<file path="config.mk">
export PLATFORM = ihp-sg13g2
export DESIGN_NAME = lifo_stack_flat
export DESIGN_NICKNAME = d
export VERILOG_FILES = /design/src/rtl/lifo_stack_if.sv /design/src/rtl/lifo_stack.sv /design/src/flat_wrapper.sv
export SDC_FILE = /design/constraint.sdc
export NUM_CORES = 1
export LEC_CHECK = 0
export BUFFER_PORTS_ARGS = -buffer_cell sg13g2_buf_2
export CORE_AREA = 30 30 145 148
export CTS_BUF_LIST = sg13g2_buf_4 sg13g2_buf_8 sg13g2_buf_16
export CTS_CLUSTER_DIAMETER = 60
export DETAILED_ROUTE_END_ITERATION = 10
export DIE_AREA = 0 0 175 178
export PLACE_DENSITY_LB_ADDON = 0.08
export SLEW_MARGIN = 10
export SYNTH_ARGS = -nofsm -noshare
export SYNTH_HDL_FRONTEND = slang
export SYNTH_SLANG_ARGS = --single-unit
</file>
<file path="constraint.sdc">
create_clock -name clk -period 1.75 [get_ports clk]
set_input_delay 0.35 -clock clk [delete_from_list [all_inputs] [get_ports clk]]
set_output_delay 0.35 -clock clk [all_outputs]
set_load 0.05 [all_outputs]
</file>
<file path="src/rtl/lifo_stack_if.sv">
// Bundled control/status signals of the lifo_stack backtracking store.
// LIFO_STACK_WATERMARK_EN adds the max_level high-water-mark signal.
interface lifo_stack_if #(
  parameter int WIDTH = 6,
  parameter int DEPTH = 8
);
  localparam int CW = $clog2(DEPTH) + 1;

  // Handshake: a request (push and/or pop) is sampled on every rising edge.
  // No ready back-pressure exists. Acceptance is reported one cycle later
  // by push_ack/pop_ack. A refused request leaves both acks low and sets
  // the matching sticky error flag.
  logic             clear;
  logic             push;
  logic             pop;
  logic [WIDTH-1:0] data_in;
  logic [WIDTH-1:0] data_out;
  logic [CW-1:0]    count;
  logic             empty;
  logic             full;
  logic             push_ack;
  logic             pop_ack;
  logic             overflow;
  logic             underflow;
`ifdef LIFO_STACK_WATERMARK_EN
  logic [CW-1:0]    max_level;
`endif

  modport master (
    output clear, push, pop, data_in,
    input  data_out, count, empty, full, push_ack, pop_ack, overflow, underflow
`ifdef LIFO_STACK_WATERMARK_EN
    , input max_level
`endif
  );

  modport slave (
    input  clear, push, pop, data_in,
    output data_out, count, empty, full, push_ack, pop_ack, overflow, underflow
`ifdef LIFO_STACK_WATERMARK_EN
    , output max_level
`endif
  );
endinterface

</file>
<file path="src/rtl/lifo_stack.sv">
// Parametrised LIFO stack with registered top-of-stack, replace-top, acks and sticky errors.
// Optional feature macro: LIFO_STACK_WATERMARK_EN (adds max_level high-water mark).
module lifo_stack #(
  parameter int WIDTH = 6,
  parameter int DEPTH = 8
) (
  input logic        clk,
  input logic        reset,
  lifo_stack_if.slave bus
);
  localparam int CW = $clog2(DEPTH) + 1;
  localparam logic [CW-1:0] DEPTH_C = CW'(DEPTH);

  logic [WIDTH-1:0] mem [DEPTH];
  logic [CW-1:0]    count_q, count_d, wr_idx, below_idx;
  logic [WIDTH-1:0] dout_q, dout_d, below_val;
  logic             pack_q, pack_d, qack_q, qack_d;
  logic             ovf_q, ovf_d, udf_q, udf_d;
  logic             wr_en;

  // Entry just under the top; becomes the new top-of-stack on a pop.
  always_comb begin
    below_idx = count_q - CW'(2);
    below_val = '0;
    for (int i = 0; i < DEPTH; i++) begin
      if (count_q >= CW'(2) && below_idx == CW'(i)) below_val = mem[i];
    end
  end

  always_comb begin
    count_d = count_q;
    dout_d  = dout_q;
    pack_d  = 1'b0;
    qack_d  = 1'b0;
    ovf_d   = ovf_q;
    udf_d   = udf_q;
    wr_en   = 1'b0;
    wr_idx  = count_q;
    unique case ({bus.push, bus.pop})
      2'b10: begin
        if (count_q != DEPTH_C) begin
          wr_en   = 1'b1;
          count_d = count_q + CW'(1);
          dout_d  = bus.data_in;
          pack_d  = 1'b1;
        end else begin
          ovf_d = 1'b1;
        end
      end
      2'b01: begin
        if (count_q != '0) begin
          count_d = count_q - CW'(1);
          dout_d  = below_val;
          qack_d  = 1'b1;
        end else begin
          udf_d = 1'b1;
        end
      end
      2'b11: begin
        // Replace-top when non-empty; on an empty stack it degrades to a push.
        wr_en  = 1'b1;
        dout_d = bus.data_in;
        pack_d = 1'b1;
        if (count_q != '0) begin
          wr_idx = count_q - CW'(1);
          qack_d = 1'b1;
        end else begin
          count_d = CW'(1);
        end
      end
      default: ;
    endcase
  end

  always_ff @(posedge clk or posedge reset) begin
    if (reset) begin
      count_q <= '0;
      dout_q  <= '0;
      pack_q  <= 1'b0;
      qack_q  <= 1'b0;
      ovf_q   <= 1'b0;
      udf_q   <= 1'b0;
    end else if (bus.clear) begin
      count_q <= '0;
      dout_q  <= '0;
      pack_q  <= 1'b0;
      qack_q  <= 1'b0;
      ovf_q   <= 1'b0;
      udf_q   <= 1'b0;
    end else begin
      count_q <= count_d;
      dout_q  <= dout_d;
      pack_q  <= pack_d;
      qack_q  <= qack_d;
      ovf_q   <= ovf_d;
      udf_q   <= udf_d;
    end
  end

  // wr_idx is always < DEPTH: pushes only happen below full, replaces hit count-1.
  always_ff @(posedge clk or posedge reset) begin
    if (reset) begin
      for (int i = 0; i < DEPTH; i++) mem[i] <= '0;
    end else if (!bus.clear && wr_en) begin
      for (int i = 0; i < DEPTH; i++) begin
        if (wr_idx == CW'(i)) mem[i] <= bus.data_in;
      end
    end
  end

`ifdef LIFO_STACK_WATERMARK_EN
  logic [CW-1:0] max_q;

  always_ff @(posedge clk or posedge reset) begin
    if (reset) begin
      max_q <= '0;
    end else if (bus.clear) begin
      max_q <= '0;
    end else if (count_d > max_q) begin
      max_q <= count_d;
    end
  end

  assign bus.max_level = max_q;
`endif

  assign bus.data_out  = dout_q;
  assign bus.count     = count_q;
  assign bus.empty     = (count_q == '0);
  assign bus.full      = (count_q == DEPTH_C);
  assign bus.push_ack  = pack_q;
  assign bus.pop_ack   = qack_q;
  assign bus.overflow  = ovf_q;
  assign bus.underflow = udf_q;
endmodule

</file>
<file path="src/flat_wrapper.sv">
// flat-port wrapper written by rule: the top's interface ports become plain ports
module lifo_stack_flat 
#(
  parameter int WIDTH = 6,
  parameter int DEPTH = 8
)
  (clk, reset, bus_clear, bus_push, bus_pop, bus_data_in, bus_data_out, bus_count, bus_empty, bus_full, bus_push_ack, bus_pop_ack, bus_overflow, bus_underflow);
  lifo_stack_if #(.WIDTH(WIDTH), .DEPTH(DEPTH)) bus_i ();
  input logic clk;
  input logic reset;
  input wire logic [$bits(bus_i.clear)-1:0] bus_clear;
  input wire logic [$bits(bus_i.push)-1:0] bus_push;
  input wire logic [$bits(bus_i.pop)-1:0] bus_pop;
  input wire logic [$bits(bus_i.data_in)-1:0] bus_data_in;
  output wire logic [$bits(bus_i.data_out)-1:0] bus_data_out;
  output wire logic [$bits(bus_i.count)-1:0] bus_count;
  output wire logic [$bits(bus_i.empty)-1:0] bus_empty;
  output wire logic [$bits(bus_i.full)-1:0] bus_full;
  output wire logic [$bits(bus_i.push_ack)-1:0] bus_push_ack;
  output wire logic [$bits(bus_i.pop_ack)-1:0] bus_pop_ack;
  output wire logic [$bits(bus_i.overflow)-1:0] bus_overflow;
  output wire logic [$bits(bus_i.underflow)-1:0] bus_underflow;
  assign bus_i.clear = bus_clear;
  assign bus_i.push = bus_push;
  assign bus_i.pop = bus_pop;
  assign bus_i.data_in = bus_data_in;
  assign bus_data_out = bus_i.data_out;
  assign bus_count = bus_i.count;
  assign bus_empty = bus_i.empty;
  assign bus_full = bus_i.full;
  assign bus_push_ack = bus_i.push_ack;
  assign bus_pop_ack = bus_i.pop_ack;
  assign bus_overflow = bus_i.overflow;
  assign bus_underflow = bus_i.underflow;
  lifo_stack #(.WIDTH(WIDTH), .DEPTH(DEPTH)) u_core (.clk(clk), .reset(reset), .bus(bus_i));
endmodule
</file>
# ---- Word-level counts from Yosys, hierarchy flattened
# Index checks and enable logic that the tools add are counted.
dict set report op_classes {
  add_sub_neg 3
  n_lt_le_gt_ge 1
  eq_ne 24
  n_mux 30
  reduce_logical 30
}
# operator n
set ops {}
lappend ops {{$mux W6} 11}
lappend ops {{$eq A4 B3 Y1 const B} 8}
lappend ops {{$mux W4} 5}
lappend ops {{$reduce_and A2 Y1} 10}
lappend ops {{$pmux W6 S3} 1}
lappend ops {{$eq A4 B2 Y1 const B} 4}
lappend ops {{$logic_not A4 Y1} 3}
lappend ops {{$pmux W4 S3} 1}
lappend ops {{$mux W1} 11}
lappend ops {{$logic_and A1 B1 Y1} 9}
lappend ops {{$eq A4 B1 Y1 const B} 2}
lappend ops {{$reduce_bool A4 Y1} 2}
lappend ops {{$ne A3 B2 Y1 const B} 2}
lappend ops {{$reduce_and A3 Y1} 2}
lappend ops {{$add A4 B1 Y4 const B} 1}
lappend ops {{$eq A2 B2 Y1 const B} 2}
lappend ops {{$eq A4 B4 Y1 const B} 1}
lappend ops {{$ge A4 B2 Y1 const B} 1}
lappend ops {{$ne A2 B2 Y1 const B} 2}
lappend ops {{$ne A4 B4 Y1 const B} 1}
lappend ops {{$reduce_bool A2 Y1} 2}
lappend ops {{$sub A4 B1 Y4 const B} 1}
lappend ops {{$sub A4 B2 Y4 const B} 1}
lappend ops {{$ne A3 B3 Y1 const B} 1}
lappend ops {{other kinds (4)} 4}
dict set report totals {
  reg_bits 62
  input_bits 11
  out_inout_bits 16
  elab_cells 102
}

# ---- Logic depth before layout (Yosys ltp)
# Gate-level depths: netlist of the first run.
dict set report logic_depth {
  ltp_word 14
  ltp_mapped 8
  ltp_nobuf 5
}

# ---- Least setup slack after synthesis of the first run
# Ideal clock, no wire load.
dict set report synth_path {
  kind {reg2reg}
  from {reg u_core.count_q[2] (netlist: u_core.bus.count[2])}
  to {reg u_core.dout_q[5] (netlist: u_core.bus.data_out[5])}
  setup_time_ns 0.130
  arrival_ns 1.780
  required_time_ns 1.620
  path_slack_ns -0.160
  stages_incl_launch_ff 7
  synth_period_minus_slack_ns 1.910
  cell_sequence {dfrbpq_1 > buf_1 > nor4_1 > nand2_1 > o21ai_1 > a22oi_1 > o21ai_1}
}
dict set report synth_between {
  elab_chain_cells 14
  elab_cells_between_ends 34
  classes_between {1 x add/sub; 1 x order compare; 10 x eq/ne; 11 x mux; 11 x reduce/logical}
}
# element line_no
set synth_lines {}
lappend synth_lines {{from (decl)} lifo_stack.sv:15} ;# logic [CW-1:0] count_q, count_d, wr_idx, below_idx;
lappend synth_lines {{from (signal assigned)} lifo_stack.sv:91} ;# count_q <= count_d;
lappend synth_lines {{$sub A4 B2 Y4} lifo_stack.sv:23} ;# below_idx = count_q - CW'(2);
lappend synth_lines {{$logic_not A4 Y1} lifo_stack.sv:26} ;# if (count_q >= CW'(2) && below_idx == CW'(i)) below_val = mem[i];
lappend synth_lines {{$logic_and A1 B1 Y1} lifo_stack.sv:26}
lappend synth_lines {{$mux W6 (8 in a row)} lifo_stack.sv:26}
lappend synth_lines {{$mux W6} lifo_stack.sv:51} ;# if (count_q != '0) begin
lappend synth_lines {{$pmux W6 S3} lifo_stack.sv:39} ;# unique case ({bus.push, bus.pop})
lappend synth_lines {{$mux W6} lifo_stack.sv:83} ;# end else if (bus.clear) begin
lappend synth_lines {{to (signal assigned)} lifo_stack.sv:92} ;# dout_q <= dout_d;
lappend synth_lines {{to (decl)} lifo_stack.sv:16} ;# logic [WIDTH-1:0] dout_q, dout_d, below_val;
# Parallel ways exist; a longest one is shown, timed or not. The select of a mux whose other input is x is not followed.
# A chain may end at the register's enable or synchronous reset.

# ---- Worst setup path after layout of the first run
dict set report layout_path {
  from {reg u_core.count_q[3] (netlist: u_core.bus.count[3])}
  to {out bus_full}
}
dict set report layout_between {
  elab_chain_cells 1
}
# element line_no
set layout_lines {}
lappend layout_lines {{$eq A4 B4 Y1} lifo_stack.sv:130} ;# assign bus.full = (count_q == DEPTH_C);
lappend layout_lines {{to (decl)} flat_wrapper.sv:18} ;# output wire logic [$bits(bus_i.full)-1:0] bus_full;
# Every way passes these cells.

==> results.md, run 1 <==
- Status: finished with violations
- Failing checks: fanout limit
- CTS buffer count: 17
- Vias: 2441
- Largest delay share family, worst path: simple AND/OR/NAND/NOR gates
- Combinational Power Share: 0.071
- I/O Buffers: 26
- Ant diodes: 0
- Clk sink count: 62
- Crit share post-route: 0.948
- Sw power: 0.000729 W
- Synth cell types: 32
- Tap cells: 0
- I/O Pins: 27
- Synth-to-Final Area Change: 18.6%
- Most frequent cells in the layout: dfrbpq_1 (61), mux2_1 (59), buf_1 (33)
- Syn avg cell area: 19.5 um2
- CTS Root Cell: buf_4
- WP buf/inv: 2
- Syn nets: 310
- Starting density of the core: 0.433
- Crit end category: output port
- DR vias/cell: 6.74
- H-tree Lvls: 4
- Drt wl/cell: 33.7 um
- Clock transition at path regs: 0.03 ns
- Ys flop type: dfrbpq_1
- Share of the synthesized area in the top cell type: 0.522
- Die Ht: 178 um
- Flop pwr share: 0.490
- Clk Latency, worst-skew pair: 0.46 ns
- Worst ir drop on vdd: 6630 uV
- Commonest non-fill, non-tap cell in the layout: dfrbpq_1
- CP required: 1.40 ns
- Pins over their fanout limit: 1
- Fmax: 603 MHz
- Drt pass-1 iters: 4
- Crit Path Class: reg -> out
- CTS tree: built
- Final wirelength: 12.2 mm
- Clk pwr share: 0.439
- End of the worst hold path: u_core.mem[33]
- Hold Fails Final Rpt: 0
- R2R Path Start: u_core.bus.count[1]
- Rows: 31
- Antenna violations before repair: 0
- Tot GR Track Use: 0.0556
- DRC: 0
- Final instance area: 0.00691 mm2
- LEAKAGE: 454 nW
- Vias in the first global route: 2621
- Gpl congestion: 0.491
- Syn. warnings: 1
- Slowest CP cell: dfrbpq_2
- R2R Path End: u_core.mem[38]
- Worst stage delay on the critical path: 0.25 ns
- Total power: 0.00437 W
- Power density over cell area: 633 mW/mm2
- Fin nets: 373
- Power Internal: 0.00364 W
- Largest area contributor in the netlist: dfrbpq_1
- Gate Count Post-Synth: 299
- Sequential element share of the synthesized area: 0.522
- Max-cap violations: 0
- Worst Hold Class: in -> reg
- Setup TNS: 0 ns
- Detailed placement HPWL: 9.24 mm
- First-pass GRT wire length: 18.7 mm
- Reg2Reg Depth: 6
- Die width: 175 um
- Core box area: 0.0134 mm2
- Worst-Margin Slew: 0.403 ns
- Critical Path Source Type: flop
- Hold path cells: 2
- Rel. slew slack: 0.839
- Placed Cells: 343
- Worst path arrival time: 1.31 ns
- Cells taking the most area after synthesis: dfrbpq_1 (52%), mux2_1 (18%), a22oi_1 (3.7%)
- Fin crit period: 1.66 ns
- Die area: 0.0312 mm2
- Clk buf depth: 2
- Min Hold Slack: 0.0901 ns
- Share of cells above drive strength 1: 0.160
- Worst path cell trace: buf_2 -> nor2b_2 -> and2_2 -> buf_4
- Largest net degree at the start of global routing: 17
- Switching Share: 0.167
- Final setup violation count: 0
- Mapped cell area: 0.00582 mm2
- Skew final: 0.00680 ns
- Launch point of the worst hold path: bus_data_in[3]
- Congestion Overflow GR: 0
- Antenna Violating Nets Remaining: 0
- RSZ-0062 raised after global routing: no
- CP Max Fanout: 8
- Fin cells: 362
- Yosys reg bits: 62
- R2r setup slk: 0.20 ns
- Max Slew Vio Count: 0
- Placed Area: 0.00615 mm2
- Initial drt markers: 133
[through the flow]
stage               worst slack, ns   util
floorplan                     0.105      -
global placement              0.158  0.457
detailed placement            0.115  0.457
CTS                          0.0223  0.514
global route                0.00773  0.514
finish                       0.0916  0.514
[flip-flops by register name, indices dropped and copies added (netlist names)]
name,cells
u_core.bus.count,4
u_core.bus.underflow,1
u_core.bus.pop_ack,1
u_core.bus.push_ack,1
u_core.bus.data_out,6
u_core.bus.overflow,1
u_core.mem,48
[cell type report]
cell class              count  area [um2]
fillers                   756        6540
clock inverters             2        10.9
clock buffers              17         740
multi-input cells         208        2520
flip-flops and latches     62        3040
inverters                   7        38.1
repair buffers             66         559
[cells in the mapped netlist, drive strengths merged, types with 4 or more instances]
| cell | number |
|---|---|
| dfrbpq | 62 |
| mux2 | 59 |
| buf | 22 |
| a22oi | 20 |
| nand3 | 18 |
| nor2b | 16 |
| a21oi | 15 |
| nand2 | 15 |
| nor2 | 12 |
| o21ai | 12 |
| inv | 7 |
| nor3 | 7 |
| and2 | 5 |
| nand2b | 5 |
| or2 | 5 |
| nor4 | 4 |
[worst max-delay path by stage]
stage | startpoint | end | cells after the start
after detailed placement | bus_pop | u_core.mem[6] | 7
after global placement | bus_pop | u_core.mem[6] | 7
after global routing | u_core.bus.count[3] | bus_full | 4
final | u_core.bus.count[3] | bus_full | 4
after floorplan | reset | u_core.bus.count[0] | 1
after CTS | u_core.bus.count[3] | bus_full | 4
[worst register-to-register path, stage delays in order, from the launching register on]
cell and delay, ns:
dfrbpq_1 0.29, buf_1 0.18, nor2b_1 0.22, nand2_1 0.09
a21oi_1 0.12, nand2_1 0.32, mux2_1 0.21
[cell families after synthesis]
family	count (synthesis)	synth area share
compound gates	52	0.0912
buf+inv	29	0.0477
mux	59	0.184
simple gates	97	0.156
flops	62	0.522
[power by group through the flow]
stage | registers, W | logic [W] | clock network, W
6_report | 0.00214 | 0.000309 | 0.00192
5_1_grt | 0.00215 | 0.000338 | 0.00202
4_1_cts | 0.00215 | 0.000314 | 0.00195
3_5_place_dp | 0.00217 | 0.000310 | 0
3_3_place_gp | 0.00216 | 0.000308 | 0
2_1_floorplan | 0.00218 | 0.000206 | 0
[layer usage]
metal | track usage | wire (um) | up-vias
Metal1 | - | - | 1250
Metal2 | 0.136 | 6240 | 1155
Metal3 | 0.0915 | 5760 | 36
Metal4 | 0 | 193 | 0
Metal5 | 0 | 0 | -
[repair_timing]
item,CTS,global route
gates resized for setup,3,1
setup endpoints to repair,2,1
hold endpoints to repair,0,0
setup buffers,1,0
hold buffers,0,0
pin swaps,1,0
Note: power is estimated with default switching activity, not from simulation.
==> inputs of run 2 (changes only) <==
--- a/config.mk
+++ b/config.mk
@@ -12,6 +12,7 @@
 export DETAILED_ROUTE_END_ITERATION = 10
 export DIE_AREA = 0 0 175 178
 export PLACE_DENSITY_LB_ADDON = 0.08
+export SETUP_SLACK_MARGIN = 0.15
 export SLEW_MARGIN = 10
 export SYNTH_ARGS = -nofsm -noshare
 export SYNTH_HDL_FRONTEND = slang
==> run 2 against run 1 <==
The run still ends with fanout limit unresolved. Non-clock buffer count increased by 10. Fmax increased by 8.3%. Cell area increased by 1.3%. Routed wire length increased by 0.20%. First-iteration DRC count decreased by 26%. Sequential power about the same. Clock skew about the same. Clock power about the same. Power increased by 0.20%. Largest power group unchanged. Highest routed layer unchanged.
==> results.md, run 2 (synthesis results as in run 1) <==
- Failing checks: fanout limit
- Hold path cells: 2 (unchanged)
- Tot GR Track Use: 0.0558 (+0.000220)
- Crit Path Class: reg -> reg
- Hold_buf cts: 0 (unchanged)
- Worst-Margin Slew: 0.354 ns (-0.0481 ns)
- Clk buf depth: 2 (unchanged)
- R2r setup slk: 0.22 ns (+0.02 ns)
- Wire length on Metal4: 217 um (+12%)
- Largest delay share family, worst path: simple AND/OR/NAND/NOR gates
- Reg2Reg Depth: 7 (+1)
- Power density over cell area: 626 mW/mm2 (-1.1%)
- Congestion Overflow GR: 0 (unchanged)
- CP Max Fanout: 8 (unchanged)
- Core box area: 0.0134 mm2 (unchanged)
- RSZ-0062 raised after global routing: yes
- Die width: 175 um (unchanged)
- Die Ht: 178 um (unchanged)
- Worst Hold Class: in -> reg
- Die area: 0.0312 mm2 (unchanged)
- Worst path arrival time: 1.87 ns (+0.56 ns)
- Clk Latency, worst-skew pair: 0.46 ns (about the same)
- Drt pass-1 iters: 6 (+2)
- Min Hold Slack: 0.0515 ns (-0.0386 ns)
- Pins over their fanout limit: 1 (unchanged)
- Status: finished with violations
- I/O Pins: 27 (unchanged)
- Fin crit period: 1.53 ns (-0.127 ns)
- WP buf/inv: 2 (unchanged)
- Placed Cells: 349 (+1.7%)
- Worst stage delay on the critical path: 0.29 ns (+0.04 ns)
- DRC: 0 (unchanged)
- CP required: 2.09 ns (+0.69 ns)
- Setup TNS: 0 ns (unchanged)
- Rows: 31 (unchanged)
- CTS buffer count: 17 (unchanged)
- Final wirelength: 12.2 mm (+0.20%)
- Worst ir drop on vdd: 6820 uV (+3.0%)
- Crit end category: flop
- Crit share post-route: 0.875 (-0.0728)
- CTS tree: built
- Gpl congestion: 0.500 (+1.9%)
- Starting density of the core: 0.433 (unchanged)
- Skew final: 0.00649 ns (-0.000312 ns)
- Max FFs per register: 48 (unchanged)
- Tap cells: 0 (unchanged)
- Fin nets: 383 (+2.7%)
- Initial drt markers: 99 (-26%)
- I/O Buffers: 26 (unchanged)
- Rel. slew slack: 0.859 (+0.0192)
- Vias: 2502 (+2.5%)
- Most flops, register: u_core.mem
- Synth-to-Final Area Change: 20.2%
- Drt wl/cell: 32.9 um (-2.5%)
- Antenna Violating Nets Remaining: 0 (unchanged)
- Largest net degree at the start of global routing: 17 (unchanged)
- Max Slew Vio Count: 0 (unchanged)
- CTS Root Cell: buf_4
- Critical Path Source Type: flop
- Worst path depth: 7 (+3)
- Vias in the first global route: 2727 (+4.0%)
- Hold Fails Final Rpt: 0 (unchanged)
- Max-cap violations: 0 (unchanged)
- Routed Metal3 length: 5.81 mm (+0.94%)
- Final setup violation count: 0 (unchanged)
- First-pass GRT wire length: 19.0 mm (+1.8%)
- Worst path cell trace: buf_1 -> nor2b_1 -> nand2_1 -> a21oi_1 -> nand2_1 -> buf_1 -> mux2_1
- Fin cells: 372 (+2.8%)
- Share of cells above drive strength 1: 0.156 (-0.00431)
- Most frequent cells in the layout: dfrbpq_1 (61), mux2_1 (59), buf_1 (46)
- Antenna violations before repair: 0 (unchanged)
- Commonest non-fill, non-tap cell in the layout: dfrbpq_1
- H-tree Lvls: 4 (unchanged)
- DR vias/cell: 6.73 (-0.26%)
- Ant diodes: 0 (unchanged)
- Detailed placement HPWL: 9.45 mm (+2.2%)
- Metal2 Wirelength: 6.19 mm (-0.85%)
- Clk sink count: 62 (unchanged)
- Fmax: 653 MHz (+8.3%)
- LEAKAGE: 449 nW (-1.1%)
- Clock transition at path regs: 0.03 ns (about the same)
- Slowest CP cell: dfrbpq_1
==> run 2: stage by stage <==
stage / worst slack (ns) / utilization / power, W / cell area, um2
2_1_floorplan: 0.151 / - / 0.00238 / 5840
4_1_cts: 0.133 / 0.516 / 0.00440 / 6940
6_report: 0.219 / 0.521 / 0.00438 / 7000
5_1_grt: 0.129 / 0.521 / 0.00451 / 7000
3_3_place_gp: 0.180 / 0.459 / 0.00247 / 6170
3_5_place_dp: 0.134 / 0.459 / 0.00247 / 6170
==> run 2: final timing paths <==
kind	startpoint	to
worst min register to register	u_core.bus.underflow	u_core.bus.underflow
min in group asynchronous	reset	u_core.mem[41]
worst min-delay path	bus_clear	u_core.bus.pop_ack
max in group asynchronous	reset	u_core.bus.data_out[4]
worst max-delay path	u_core.bus.count[1]	u_core.mem[38]
worst max register to register	u_core.bus.count[1]	u_core.mem[38]
==> run 2: layer usage <==
layer,up-vias,global-route usage,share of wire
Metal1,1272,-,-
Metal2,1193,0.136,0.51
Metal3,37,0.0923,0.48
Metal4,0,0,0.018
Metal5,-,0,0
==> run 2: timing repair <==
action / in CTS / in global routing
setup buffers: 1 / 3
endpoints found under the setup margin: 2 / 11
pin swaps: 1 / 2
gates resized for setup: 4 / 4
==> run 2: cell type report <==
class                   instances  area, um2
fillers                       750       6440
flip-flops and latches         62       3040
multi-input cells             208       2530
clock buffers                  17        740
repair buffers                 76        640
inverters                       7       39.9
clock inverters                 2       10.9
==> run 2: power breakdown <==
group	switching (W)	internal [W]	total, W
combinational	0.000165	0.000149	0.000314
sequential	0.0000468	0.00210	0.00214
clock	0.000525	0.00140	0.00192
total	0.000737	0.00364	0.00438
